[src/rtl/pc_pkg.sv]
// pc_pkg: shared state encoding and default vectors for the fetch PC generator.
// Latency: n/a (types and constants only).
// Backpressure: n/a.
package pc_pkg;

  typedef enum logic [1:0] {
    BOOT   = 2'd0,
    RUN    = 2'd1,
    HALTED = 2'd2
  } pc_state_t;

  localparam logic [31:0] DEF_RESET_VEC = 32'h0000_0000;
  localparam logic [31:0] DEF_TRAP_VEC  = 32'h0000_0100;
  localparam int          DEF_INC       = 4;

endpackage

[src/rtl/pc_redir_buf.sv]
// pc_redir_buf: holds one captured redirect target and its pending flag.
// Latency: capture/clear take effect on the next rising clk edge.
// Backpressure: none; a new capture overwrites the held target (latest wins).
//
// Ports: clk, rst_n (async active-low), capture, clear, target in;
//        pend, target_q out.
module pc_redir_buf
  import pc_pkg::*;
#(
  parameter int XLEN = 32
) (
  input  logic            clk,
  input  logic            rst_n,
  input  logic            capture,
  input  logic            clear,
  input  logic [XLEN-1:0] target,
  output logic            pend,
  output logic [XLEN-1:0] target_q
);

  logic            pend_q;
  logic            pend_d;
  logic [XLEN-1:0] target_d;

  // Capture beats clear so a redirect arriving on the same edge the old one
  // is consumed is not lost.
  always_comb begin
    pend_d   = pend_q;
    target_d = target_q;
    if (capture) begin
      pend_d   = 1'b1;
      target_d = target;
    end else if (clear) begin
      pend_d   = 1'b0;
    end
  end

  always_ff @(posedge clk or negedge rst_n) begin
    if (!rst_n) begin
      pend_q   <= 1'b0;
      target_q <= '0;
    end else begin
      pend_q   <= pend_d;
      target_q <= target_d;
    end
  end

  assign pend = pend_q;

endmodule

[src/rtl/pc_gen.sv]
// pc_gen: fetch-stage program counter with boot delay, redirect, trap and halt.
// Latency: every OUT change appears one clk after the causing input is sampled.
// Backpressure: STALL holds OUT; a redirect seen while stalled is parked and
//               applied when the stall releases.
//
// Ports: clk, rst (async active-low), STALL, REDIR_VALID, REDIR_TARGET, TRAP,
//        HALT_REQ, RESUME in; OUT, OUT_VALID, PEND, STATE out.
// Optional: define PC_STALL_CNT_EN to add STALL_CNT[31:0], a saturating count
//           of edges seen in RUN with STALL high.
module pc_gen
  import pc_pkg::*;
#(
  parameter int              XLEN        = 32,
  parameter logic [XLEN-1:0] RESET_VEC   = XLEN'(DEF_RESET_VEC),
  parameter logic [XLEN-1:0] TRAP_VEC    = XLEN'(DEF_TRAP_VEC),
  parameter int              INC         = DEF_INC,
  parameter int              BOOT_CYCLES = 2
) (
  input  logic            clk,
  input  logic            rst,
  input  logic            STALL,
  input  logic            REDIR_VALID,
  input  logic [XLEN-1:0] REDIR_TARGET,
  input  logic            TRAP,
  input  logic            HALT_REQ,
  input  logic            RESUME,
  output logic [XLEN-1:0] OUT,
  output logic            OUT_VALID,
  output logic            PEND,
  output logic [1:0]      STATE
`ifdef PC_STALL_CNT_EN
  ,
  output logic [31:0]     STALL_CNT
`endif
);

  localparam int BC_W = $clog2(BOOT_CYCLES + 1);

  // Word-aligned fetch: drop the byte-offset bits of any redirect/trap target.
  localparam logic [XLEN-1:0] ALIGN_MASK = (INC == 4) ? ~XLEN'(3) : {XLEN{1'b1}};

  pc_state_t       state_q;
  pc_state_t       state_d;
  logic [XLEN-1:0] pc_q;
  logic [XLEN-1:0] pc_d;
  logic [BC_W-1:0] boot_cnt_q;
  logic [BC_W-1:0] boot_cnt_d;

  logic            buf_capture;
  logic            buf_clear;
  logic            buf_pend;
  logic [XLEN-1:0] buf_target;
  logic [XLEN-1:0] redir_al;
  logic [XLEN-1:0] trap_al;

  assign redir_al = REDIR_TARGET & ALIGN_MASK;
  assign trap_al  = TRAP_VEC & ALIGN_MASK;

  pc_redir_buf #(
    .XLEN (XLEN)
  ) u_redir_buf (
    .clk      (clk),
    .rst_n    (rst),
    .capture  (buf_capture),
    .clear    (buf_clear),
    .target   (redir_al),
    .pend     (buf_pend),
    .target_q (buf_target)
  );

  always_comb begin
    state_d     = state_q;
    pc_d        = pc_q;
    boot_cnt_d  = boot_cnt_q;
    buf_capture = 1'b0;
    buf_clear   = 1'b0;

    unique case (state_q)
      BOOT: begin
        // PC sits at RESET_VEC and every input is ignored until boot ends.
        if (boot_cnt_q == BC_W'(BOOT_CYCLES - 1)) begin
          state_d = RUN;
        end else begin
          boot_cnt_d = boot_cnt_q + BC_W'(1);
        end
      end

      RUN: begin
        if (TRAP) begin
          pc_d      = trap_al;
          buf_clear = 1'b1;
        end else if (HALT_REQ) begin
          state_d     = HALTED;
          buf_capture = REDIR_VALID;
        end else if (REDIR_VALID && !STALL) begin
          // A live redirect supersedes anything parked earlier.
          pc_d      = redir_al;
          buf_clear = 1'b1;
        end else if (REDIR_VALID) begin
          buf_capture = 1'b1;
        end else if (!STALL && buf_pend) begin
          pc_d      = buf_target;
          buf_clear = 1'b1;
        end else if (!STALL) begin
          pc_d = pc_q + XLEN'(INC);
        end
      end

      HALTED: begin
        if (TRAP) begin
          pc_d      = trap_al;
          buf_clear = 1'b1;
        end else begin
          buf_capture = REDIR_VALID;
          // RESUME outranks a simultaneous HALT_REQ; no increment on this edge.
          if (RESUME) begin
            state_d = RUN;
            if (buf_pend) begin
              pc_d      = buf_target;
              buf_clear = 1'b1;
            end
          end
        end
      end

      default: begin
        state_d = BOOT;
      end
    endcase
  end

  always_ff @(posedge clk or negedge rst) begin
    if (!rst) begin
      state_q    <= BOOT;
      pc_q       <= RESET_VEC;
      boot_cnt_q <= '0;
    end else begin
      state_q    <= state_d;
      pc_q       <= pc_d;
      boot_cnt_q <= boot_cnt_d;
    end
  end

  assign OUT       = pc_q;
  assign OUT_VALID = (state_q == RUN);
  assign PEND      = buf_pend;
  assign STATE     = state_q;

`ifdef PC_STALL_CNT_EN
  logic [31:0] stall_cnt_q;
  logic [31:0] stall_cnt_d;

  always_comb begin
    stall_cnt_d = stall_cnt_q;
    if ((state_q == RUN) && STALL && (stall_cnt_q != 32'hFFFF_FFFF)) begin
      stall_cnt_d = stall_cnt_q + 32'd1;
    end
  end

  always_ff @(posedge clk or negedge rst) begin
    if (!rst) begin
      stall_cnt_q <= '0;
    end else begin
      stall_cnt_q <= stall_cnt_d;
    end
  end

  assign STALL_CNT = stall_cnt_q;
`endif

endmodule

[config.mk]
export PLATFORM = ihp-sg13g2
export DESIGN_NAME = pc_gen
export DESIGN_NICKNAME = d
export VERILOG_FILES = /design/src/rtl/pc_pkg.sv /design/src/rtl/pc_redir_buf.sv /design/src/rtl/pc_gen.sv
export SDC_FILE = /design/constraint.sdc
export NUM_CORES = 1
export LEC_CHECK = 0
export ABC_AREA = 1
export BUFFER_PORTS_ARGS = -buffer_cell sg13g2_buf_2
export CAP_MARGIN = 20
export CORE_MARGIN = 17
export CORE_UTILIZATION = 25
export CTS_CLUSTER_SIZE = 7
export DETAILED_ROUTE_END_ITERATION = 12
export PLACE_DENSITY = 0.51
export SLEW_MARGIN = 40
export SYNTH_ARGS = -nofsm -noshare
export SYNTH_HDL_FRONTEND = slang
export SYNTH_HIERARCHICAL = 1
export SYNTH_SLANG_ARGS = --single-unit
[constraint.sdc]
create_clock -name clk -period 3.3 [get_ports clk]
set_input_delay 0.66 -clock clk [delete_from_list [all_inputs] [get_ports clk]]
set_output_delay 0.66 -clock clk [all_outputs]
set_load 0.02 [all_outputs]
==> results of run 1 <==
-- area by class of cell --
type | count | area [um^2] | share of cell area
Tie cell | 2 | 14.5 | 0.00161
Timing Repair Buffer | 116 | 974 | 0.108
Multi-Input combinational cell | 380 | 3430 | 0.380
Sequential cell | 69 | 3380 | 0.375
Clock inverter | 11 | 59.9 | 0.00665
Clock buffer | 17 | 749 | 0.0832
Inverter | 68 | 401 | 0.0445
-- worst max-delay path, cell delays in order, from the launching register on --
cell	delay [ns]
dfrbpq_1	0.21
nand2_2	0.08
nor3_2	0.14
nand4_1	0.25
nor3_2	0.14
nand4_1	0.21
nor3_2	0.12
nand4_1	0.24
nor3_2	0.18
nand3_1	0.20
nor3_2	0.15
nand3_1	0.23
nor3_2	0.17
nand2_1	0.08
nand2_1	0.05
nand3_1	0.08
nand2_1	0.06
nand2_1	0.05
nand2_1	0.04
nand2_1	0.04
-- flip-flops by register name, indices dropped and copies added (netlist names) --
| signal | flops |
|---|---|
| STATE | 2 |
| u_redir_buf/target_q | 32 |
| u_redir_buf/pend | 1 |
| boot_cnt_q | 2 |
| OUT | 32 |
-- power breakdown --
part / internal [W] / switching, W / total (W)
clock network: 0.000734 / 0.000314 / 0.00105
logic: 0.000426 / 0.000673 / 0.00110
registers: 0.00159 / 0.000161 / 0.00175
total: 0.00275 / 0.00115 / 0.00390
-- cells by family after synthesis --
group / after synthesis
buf+inv: 91
simple gates: 288
compound gates: 89
flops: 69
other cells: 1
xor+xnor: 3
-- through the flow --
stage / utilization / setup slack [ns] / cell area [um^2]
finish: 0.305 / 0.448 / 9000
global route: 0.305 / 0.00980 / 9000
CTS: 0.305 / 0.380 / 9000
detailed placement: 0.277 / 0.398 / 8200
global placement: 0.277 / 0.474 / 8200
floorplan: - / 0.930 / 7610
-- metal layers --
layer,vias up,global-route usage,routed length [um]
Metal5,-,0,10
Metal3,34,0.0933,8100
Metal2,1711,0.124,8660
Metal4,2,0,214
Metal1,2031,-,-
-- path summary, 6_finish.rpt --
kind | slack [ns] | endpoint | from
setup / recovery | 0.45 | OUT[31]$_DFFE_PN0P_ | OUT[2]$_DFFE_PN0P_
hold / removal | 0.28 | boot_cnt_q[1]$_DFFE_PN0P_ | boot_cnt_q[1]$_DFFE_PN0P_
setup reg to reg | 0.45 | OUT[31]$_DFFE_PN0P_ | OUT[2]$_DFFE_PN0P_
hold reg to reg | 0.28 | boot_cnt_q[1]$_DFFE_PN0P_ | boot_cnt_q[1]$_DFFE_PN0P_
max in group asynchronous | 1.95 | u_redir_buf/target_q[0]$_DFFE_PN0P_ | rst
min in group asynchronous | 0.58 | OUT[3]$_DFFE_PN0P_ | rst
-- cells in the final DEF (no fill, tap or decap) --
master and instances:
a21o_1 3, a21oi_1 37, a22oi_1 11, and2_1 1
buf_1 43, buf_16 16, buf_2 73, buf_8 1
dfrbpq_1 69, inv_1 77, inv_16 1, inv_2 1
nand2_1 105, nand2_2 59, nand2b_1 20, nand2b_2 1
nand3_1 65, nand4_1 3, nor2_1 23, nor2_2 1
nor2b_1 2, nor3_1 2, nor3_2 6, o21ai_1 38
tielo 2, xnor2_1 1, xor2_1 2
==> impl_metrics.env, run 1 <==
export IMPL_outcome="finished, violations left"
export IMPL_violations="fanout limit"
export IMPL_dpl_hpwl_mm=13.6
export IMPL_synth_top_area_cell="dfrbpq_1"
export IMPL_start_kind="flip-flop"
export IMPL_cts_reportedPaths_clkPinSlew_ns=0.03
export IMPL_holdWs_ns=0.276
export IMPL_synth_xor_area_share=0.00573
export IMPL_drt_initial_drc_count=175
export IMPL_hp_class="reg2reg"
export IMPL_fin_crit_sh=0.864
export IMPL_stdcell_count=663
export IMPL_final_min_clock_period_ns=2.85
export IMPL_drt_pass1_iter_count=4
export IMPL_synth_avg_cell_area_um2=14.0
export IMPL_drv_fanout=1
export IMPL_cap_violations=0
export IMPL_synth_top_cells_by_count="nand2_1 (105), dfrbpq_1 (69), inv_1 (66), nand3_1 (65), nand2_2 (59)"
export IMPL_power_density_nw_per_um2=433
export IMPL_clk_latency_ns=0.29
export IMPL_ir_worst_vdd_v=0.0190
export IMPL_p_total_w=0.00390
export IMPL_die_area_um2=43400
export IMPL_synth_compound_area_frac=0.110
export IMPL_fin_setup_tns_ns=0
export IMPL_synth_simple_area_share=0.335
export IMPL_ant_nets=0
export IMPL_worst_path_max_fanout=4
export IMPL_wl_mm=17.0
export IMPL_core_um2=29600
export IMPL_synth_comb_area_leader="simple AND/OR/NAND/NOR gates"
export IMPL_muxShareOfSynthArea=0
export IMPL_cts_buffers=17
export IMPL_clock_path_buffers=2
export IMPL_grt_pass1_wl_mm=26.0
export IMPL_die_width_um=208
export IMPL_setup_viol=0
export IMPL_cts_repair_resized=0
export IMPL_root_buffer="buf_8"
export IMPL_synthCells=541
export IMPL_hold_depth=2
export IMPL_gp_congestion=0.499
export IMPL_drive_gt1_frac=0.240
export IMPL_worst_slew_pin_slew_ns=0.614
export IMPL_tap_cell_count=0
export IMPL_vias_per_cell=5.70
export IMPL_initial_core_util=0.257
export IMPL_yosysTopAreaCellShare=0.445
export IMPL_grt_ovfl_total=0
export IMPL_cts_setup_buffers=0
export IMPL_dr_total_vias=3778
export IMPL_grt_pass1_vias=3903
export IMPL_netlist_area_um2=7600
export IMPL_io_pin_count=75
export IMPL_htree_levels=4
export IMPL_cp_arrival_ns=3.03
export IMPL_slew_headroom=0.755
export IMPL_cp_required_ns=3.48
export IMPL_diodes=0
export IMPL_yosysWarnings=4
export IMPL_wire_per_inst_um=25.6
export IMPL_dominantRegCellSynth="dfrbpq_1"
export IMPL_io_buffers=72
export IMPL_ys_seq_area_frac=0.445
export IMPL_grt_usage=0.0536
export IMPL_power_leakage_nw=1330
export IMPL_critical_path_class="reg2reg"
export IMPL_synth_most_common_cell="nand2_1"
export IMPL_final_hold_violation_count=0
export IMPL_nets=693
export IMPL_numClockSinks=69
export IMPL_rows=45
export IMPL_fin_skew_ns=0.00466
export IMPL_cts_tree="built"
export IMPL_fmax_mhz=351
export IMPL_drv_slew=0
export IMPL_grt_max_degree=17
export IMPL_rsz0062_at_grt="no"
export IMPL_holdBufCountCts=0
export IMPL_yosys_top_cells_area="dfrbpq_1 (44%), nand2_1 (10%), nand2_2 (8.5%), nand3_1 (7.8%), inv_1 (4.7%)"
export IMPL_die_height_um=208
export IMPL_synth_ff_latch_count=69
export IMPL_placed_cells=635
export IMPL_drc=0
export IMPL_fillers=2022
export IMPL_antenna_found_initial=0
export IMPL_area_growth_syn_to_layout_pct=18.5
export IMPL_yosysUniqueCellTypes=29
export IMPL_endpoint_kind="flip-flop"
export IMPL_worstRegToRegCells=19
Power figures use the tool's default switching activity.
==> inputs of run 2 (changes only) <==
- HOLD_SLACK_MARGIN: not set -> 0.02
- PLACE_DENSITY: 0.51 -> 0.42
==> impl_metrics.env, run 2 (synthesis gave the netlist of run 1 again) <==
export IMPL_numClockSinks=69
export IMPL_outcome="finished, violations left"
export IMPL_final_hold_violation_count=0
export IMPL_holdBufCountCts=0
export IMPL_wl_mm=17.2
export IMPL_drt_pass1_iter_count=4
export IMPL_cts_tree="built"
export IMPL_reg2reg_slack_ns=0.52
export IMPL_wire_per_inst_um=25.8
export IMPL_nets=696
export IMPL_tap_cell_count=0
export IMPL_endpoint_kind="flip-flop"
export IMPL_clk_latency_ns=0.30
export IMPL_grt_usage=0.0555
export IMPL_slew_headroom=0.728
export IMPL_layout_common_cells="nand2_1 (105), inv_1 (77), buf_2 (72), dfrbpq_1 (69), nand3_1 (65)"
export IMPL_cts_buffers=17
export IMPL_endpoint="OUT[30]$_DFFE_PN0P_"
export IMPL_violations="fanout limit"
export IMPL_setup_viol=0
export IMPL_cp_required_ns=3.48
export IMPL_wl_metal2_mm=8.71
export IMPL_dpl_hpwl_mm=13.8
export IMPL_rows=45
export IMPL_cts_reportedPaths_clkPinSlew_ns=0.03
export IMPL_worstRegToRegCells=17
export IMPL_cp_arrival_ns=2.96
export IMPL_die_area_um2=43400
export IMPL_drv_fanout=1
export IMPL_vias_per_cell=5.69
export IMPL_fin_crit_sh=0.842
export IMPL_core_um2=29600
export IMPL_htree_levels=4
export IMPL_gp_congestion=0.509
export IMPL_dr_total_vias=3790
export IMPL_metal3_length_mm=8.31
export IMPL_root_buffer="buf_8"
export IMPL_rsz0062_at_grt="no"
export IMPL_power_density_nw_per_um2=431
export IMPL_hp_class="reg2reg"
export IMPL_ir_worst_vdd_v=0.00494
export IMPL_cap_violations=0
export IMPL_grt_max_degree=17
export IMPL_power_leakage_nw=1320
export IMPL_finalWorstSetupSlack_ns=0.522
export IMPL_grt_ovfl_total=0
export IMPL_diodes=0
export IMPL_start_kind="flip-flop"
export IMPL_io_pin_count=75
export IMPL_fin_skew_ns=0.00375
export IMPL_clock_path_buffers=2
export IMPL_r2r_end="OUT[30]$_DFFE_PN0P_"
export IMPL_fmax_mhz=360
export IMPL_antenna_found_initial=0
export IMPL_r2r_start="OUT[3]$_DFFE_PN0P_"
export IMPL_layout_commonest_cell="nand2_1"
export IMPL_io_buffers=72
export IMPL_drive_gt1_frac=0.237
export IMPL_initial_core_util=0.257
export IMPL_critical_path_class="reg2reg"
export IMPL_die_height_um=208
export IMPL_dp_slack_ns=0.499
export IMPL_ant_nets=0
export IMPL_final_util=0.305
export IMPL_fillers=2038
export IMPL_cts_setup_buffers=0
export IMPL_drc=0
export IMPL_drv_slew=0
export IMPL_final_min_clock_period_ns=2.78
export IMPL_startpoint="OUT[3]$_DFFE_PN0P_"
export IMPL_drt_initial_drc_count=169
export IMPL_die_width_um=208
export IMPL_dr_wl_metal4_um=133
export IMPL_grt_pass1_vias=4070
export IMPL_area_growth_syn_to_layout_pct=18.8
export IMPL_cts_repair_resized=0
export IMPL_worst_path_max_fanout=4
export IMPL_worst_slew_pin_slew_ns=0.683
export IMPL_fin_setup_tns_ns=0
export IMPL_grt_pass1_wl_mm=26.8
export IMPL_top_layer="Metal4"
==> run 2: power by group <==
part / switching, W / internal (W)
Combinational: 0.000669 / 0.000429
Sequential: 0.000156 / 0.00159
Clock: 0.000316 / 0.000735
Total: 0.00114 / 0.00275
==> run 2: cell type report <==
type | instances | area, um^2 | share of cell area
flip-flops and latches | 69 | 3380 | 0.375
clock inverters | 11 | 59.9 | 0.00663
tie cells | 2 | 14.5 | 0.00161
clock buffers | 17 | 749 | 0.0830
repair buffers | 119 | 994 | 0.110
multi-input cells | 380 | 3430 | 0.380
inverters | 68 | 401 | 0.0444
==> run 2: worst min path at each step <==
| stage | start | end | slack (ns) | cells after the start |
|---|---|---|---|---|
| global route | u_redir_buf/target_q[7]$_DFFE_PN0P_ | u_redir_buf/target_q[7]$_DFFE_PN0P_ | 0.30 | 2 |
| CTS | boot_cnt_q[1]$_DFFE_PN0P_ | boot_cnt_q[1]$_DFFE_PN0P_ | 0.27 | 2 |
| finish | boot_cnt_q[1]$_DFFE_PN0P_ | boot_cnt_q[1]$_DFFE_PN0P_ | 0.27 | 2 |
| global placement | boot_cnt_q[1]$_DFFE_PN0P_ | boot_cnt_q[1]$_DFFE_PN0P_ | 0.26 | 2 |
| floorplan | boot_cnt_q[1]$_DFFE_PN0P_ | boot_cnt_q[1]$_DFFE_PN0P_ | 0.25 | 2 |
| detailed placement | boot_cnt_q[1]$_DFFE_PN0P_ | boot_cnt_q[1]$_DFFE_PN0P_ | 0.26 | 2 |
==> run 2: per-stage QoR <==
stage	total power, W	std cells	hold slack [ns]	area (um^2)
6_report	0.00389	666	0.268	9020
5_1_grt	0.00413	666	0.300	9020
4_1_cts	0.00394	666	0.273	9020
3_5_place_dp	0.00287	638	0.264	8220
3_3_place_gp	0.00285	638	0.257	8220
2_1_floorplan	0.00253	542	0.249	7610
==> run 2: critical path, cell delays in order (launching register included) <==
cell and delay, ns:
dfrbpq_1 0.20, nand2_2 0.09, nor3_2 0.15, nand4_1 0.26, nor3_2 0.16, nand4_1 0.23
nor3_2 0.13, nand4_1 0.17, nor3_2 0.17, nand3_1 0.21, nor3_2 0.14, nand3_1 0.22
nor3_2 0.18, xor2_1 0.16, o21ai_1 0.07, nand2_1 0.04, nand2_1 0.05, nand2_1 0.03
==> run 2: metal layers <==
metal	track usage	vias up
Metal1	-	2038
Metal2	0.126	1716
Metal3	0.0989	36
Metal4	0	0
Metal5	0	-
==> inputs of run 3 (changes only) <==
- clock period: 3.3 -> 2.8 ns (I/O delays scaled with it)
==> impl_metrics.env, run 3 (synthesis gave the netlist of run 1 again) <==
export IMPL_antenna_found_initial=0
export IMPL_pwr_share_comb=0.284
export IMPL_postPlaceCellArea_um2=8270
export IMPL_die_width_um=208
export IMPL_stdcell_area_um2=9100
export IMPL_layout_commonest_cell="nand2_1"
export IMPL_netSwitchingFraction=0.295
export IMPL_wl_mm=17.5
export IMPL_nets=704
export IMPL_fin_skew_ns=0.00275
export IMPL_max_stage_delay_ns=0.20
export IMPL_cap_violations=0
export IMPL_final_hold_violation_count=0
export IMPL_power_frac_seq=0.446
export IMPL_final_util=0.308
export IMPL_core_um2=29600
export IMPL_dr_total_vias=3777
export IMPL_hp_class="reg2reg"
export IMPL_violations="fanout limit"
export IMPL_grt_usage=0.0563
export IMPL_rows=45
export IMPL_dpl_hpwl_mm=13.7
export IMPL_crit_slowest_cell="dfrbpq_1"
export IMPL_gp_congestion=0.505
export IMPL_crit_chain="nand2_2, nor3_2, nand4_1, buf_2, nor3_2, nand4_1, buf_2, nor3_2, nand4_1, nor3_2, nand3_1, nor3_2, nand3_1, buf_4, nor3_2, nand2_1, nand2_1, nand3_1, nand2_1, nand2_1, nand2_1, nand2_1"
export IMPL_grt_ovfl_total=0
export IMPL_drive_gt1_frac=0.242
export IMPL_fin_crit_sh=0.883
export IMPL_htree_levels=4
export IMPL_diodes=0
export IMPL_switchingPower_w=0.00136
export IMPL_root_buffer="buf_8"
export IMPL_drc=0
export IMPL_drv_slew=0
export IMPL_worst_path_buf_inv=3
export IMPL_worst_slew_pin_slew_ns=0.357
export IMPL_ant_nets=0
export IMPL_drt_initial_drc_count=234
export IMPL_grt_max_degree=17
export IMPL_critPathTopFamily="simple AND/OR/NAND/NOR gates"
export IMPL_cts_repair_resized=0
export IMPL_internal_power_w=0.00325
export IMPL_clock_path_buffers=2
export IMPL_outcome="finished, violations left"
export IMPL_clk_latency_ns=0.30
export IMPL_die_height_um=208
export IMPL_drv_fanout=1
export IMPL_ir_worst_vdd_v=0.0104
export IMPL_power_density_nw_per_um2=506
export IMPL_grt_pass1_wl_mm=26.9
export IMPL_cp_arrival_ns=2.66
export IMPL_io_buffers=72
export IMPL_final_min_clock_period_ns=2.47
export IMPL_start_kind="flip-flop"
export IMPL_drt_pass1_iter_count=4
export IMPL_slew_headroom=0.857
export IMPL_worst_path_max_fanout=4
export IMPL_io_pin_count=75
export IMPL_die_area_um2=43400
export IMPL_layout_common_cells="nand2_1 (105), inv_1 (77), buf_2 (75), dfrbpq_1 (69), nand3_1 (65)"
export IMPL_critical_path_class="reg2reg"
export IMPL_numClockSinks=69
export IMPL_power_leakage_nw=1320
export IMPL_fmax_mhz=404
export IMPL_area_growth_syn_to_layout_pct=19.8
export IMPL_cp_required_ns=2.98
export IMPL_endpoint_kind="flip-flop"
export IMPL_wire_per_inst_um=25.9
export IMPL_cts_buffers=17
export IMPL_vias_per_cell=5.60
export IMPL_cts_reportedPaths_clkPinSlew_ns=0.03
export IMPL_tap_cell_count=0
export IMPL_grt_pass1_vias=4007
export IMPL_initial_core_util=0.257
export IMPL_cts_tree="built"
export IMPL_p_clk_frac=0.270
export IMPL_setup_viol=0
export IMPL_holdBufCountCts=0
==> run 3: worst reg2reg max path: cells and delay by family, from the launching register on <==
family	cells	stage delay (ns)
DFF	1	0.20
and+or+nand+nor	19	1.81
buffers and inverters	3	0.34
==> run 3: timing repair <==
action	in CTS	in global routing
hold endpoints to repair	0	0
setup buffers	0	2
setup endpoints to repair	0	4
==> run 3: cell type report <==
cell class | instances | area [um^2]
Clock buffer | 17 | 749
Clock inverter | 11 | 59.9
Fill cell | 2051 | 20500
Inverter | 68 | 401
Multi-Input combinational cell | 380 | 3430
Sequential cell | 69 | 3380
Tie cell | 2 | 14.5
Timing Repair Buffer | 127 | 1070
==> run 3: power groups by stage <==
stage,sequential [W],combinational [W],clock [W]
floorplan,0.00211,0.000875,0
detailed placement,0.00207,0.00133,0
finish,0.00205,0.00131,0.00124
CTS,0.00206,0.00133,0.00127
global placement,0.00206,0.00132,0
global route,0.00209,0.00148,0.00131
==> run 3: routing by layer <==
layer / GRT usage / vias to the layer above / wire length, um
Metal2: 0.132 / 1696 / 9050
Metal3: 0.0962 / 26 / 8280
Metal1: - / 2055 / -
Metal5: 0 / - / 0
Metal4: 0.000717 / 0 / 146
==> run 3: metrics by stage <==
stage / hold WS (ns) / setup WS (ns) / TNS [ns] / cells / total power, W
6_report: 0.267 / 0.326 / 0 / 674 / 0.00461
5_1_grt: 0.300 / -0.00987 / -0.00987 / 674 / 0.00488
4_1_cts: 0.273 / 0.242 / 0 / 672 / 0.00466
3_5_place_dp: 0.265 / 0.259 / 0 / 644 / 0.00339
3_3_place_gp: 0.257 / 0.262 / 0 / 644 / 0.00338
2_1_floorplan: 0.249 / 0.430 / 0 / 542 / 0.00299
==> run 3: worst paths after layout <==
check | to | start | cells past startpoint | slack, ns
max in group asynchronous | u_redir_buf/pend$_DFFE_PN0P_ | rst | 4 | 1.56
max reg2reg | OUT[31]$_DFFE_PN0P_ | OUT[2]$_DFFE_PN0P_ | 22 | 0.33
min in group asynchronous | OUT[9]$_DFFE_PN0P_ | rst | 1 | 0.52
min reg2reg | boot_cnt_q[1]$_DFFE_PN0P_ | boot_cnt_q[1]$_DFFE_PN0P_ | 2 | 0.27
min | boot_cnt_q[1]$_DFFE_PN0P_ | boot_cnt_q[1]$_DFFE_PN0P_ | 2 | 0.27
max | OUT[31]$_DFFE_PN0P_ | OUT[2]$_DFFE_PN0P_ | 22 | 0.33
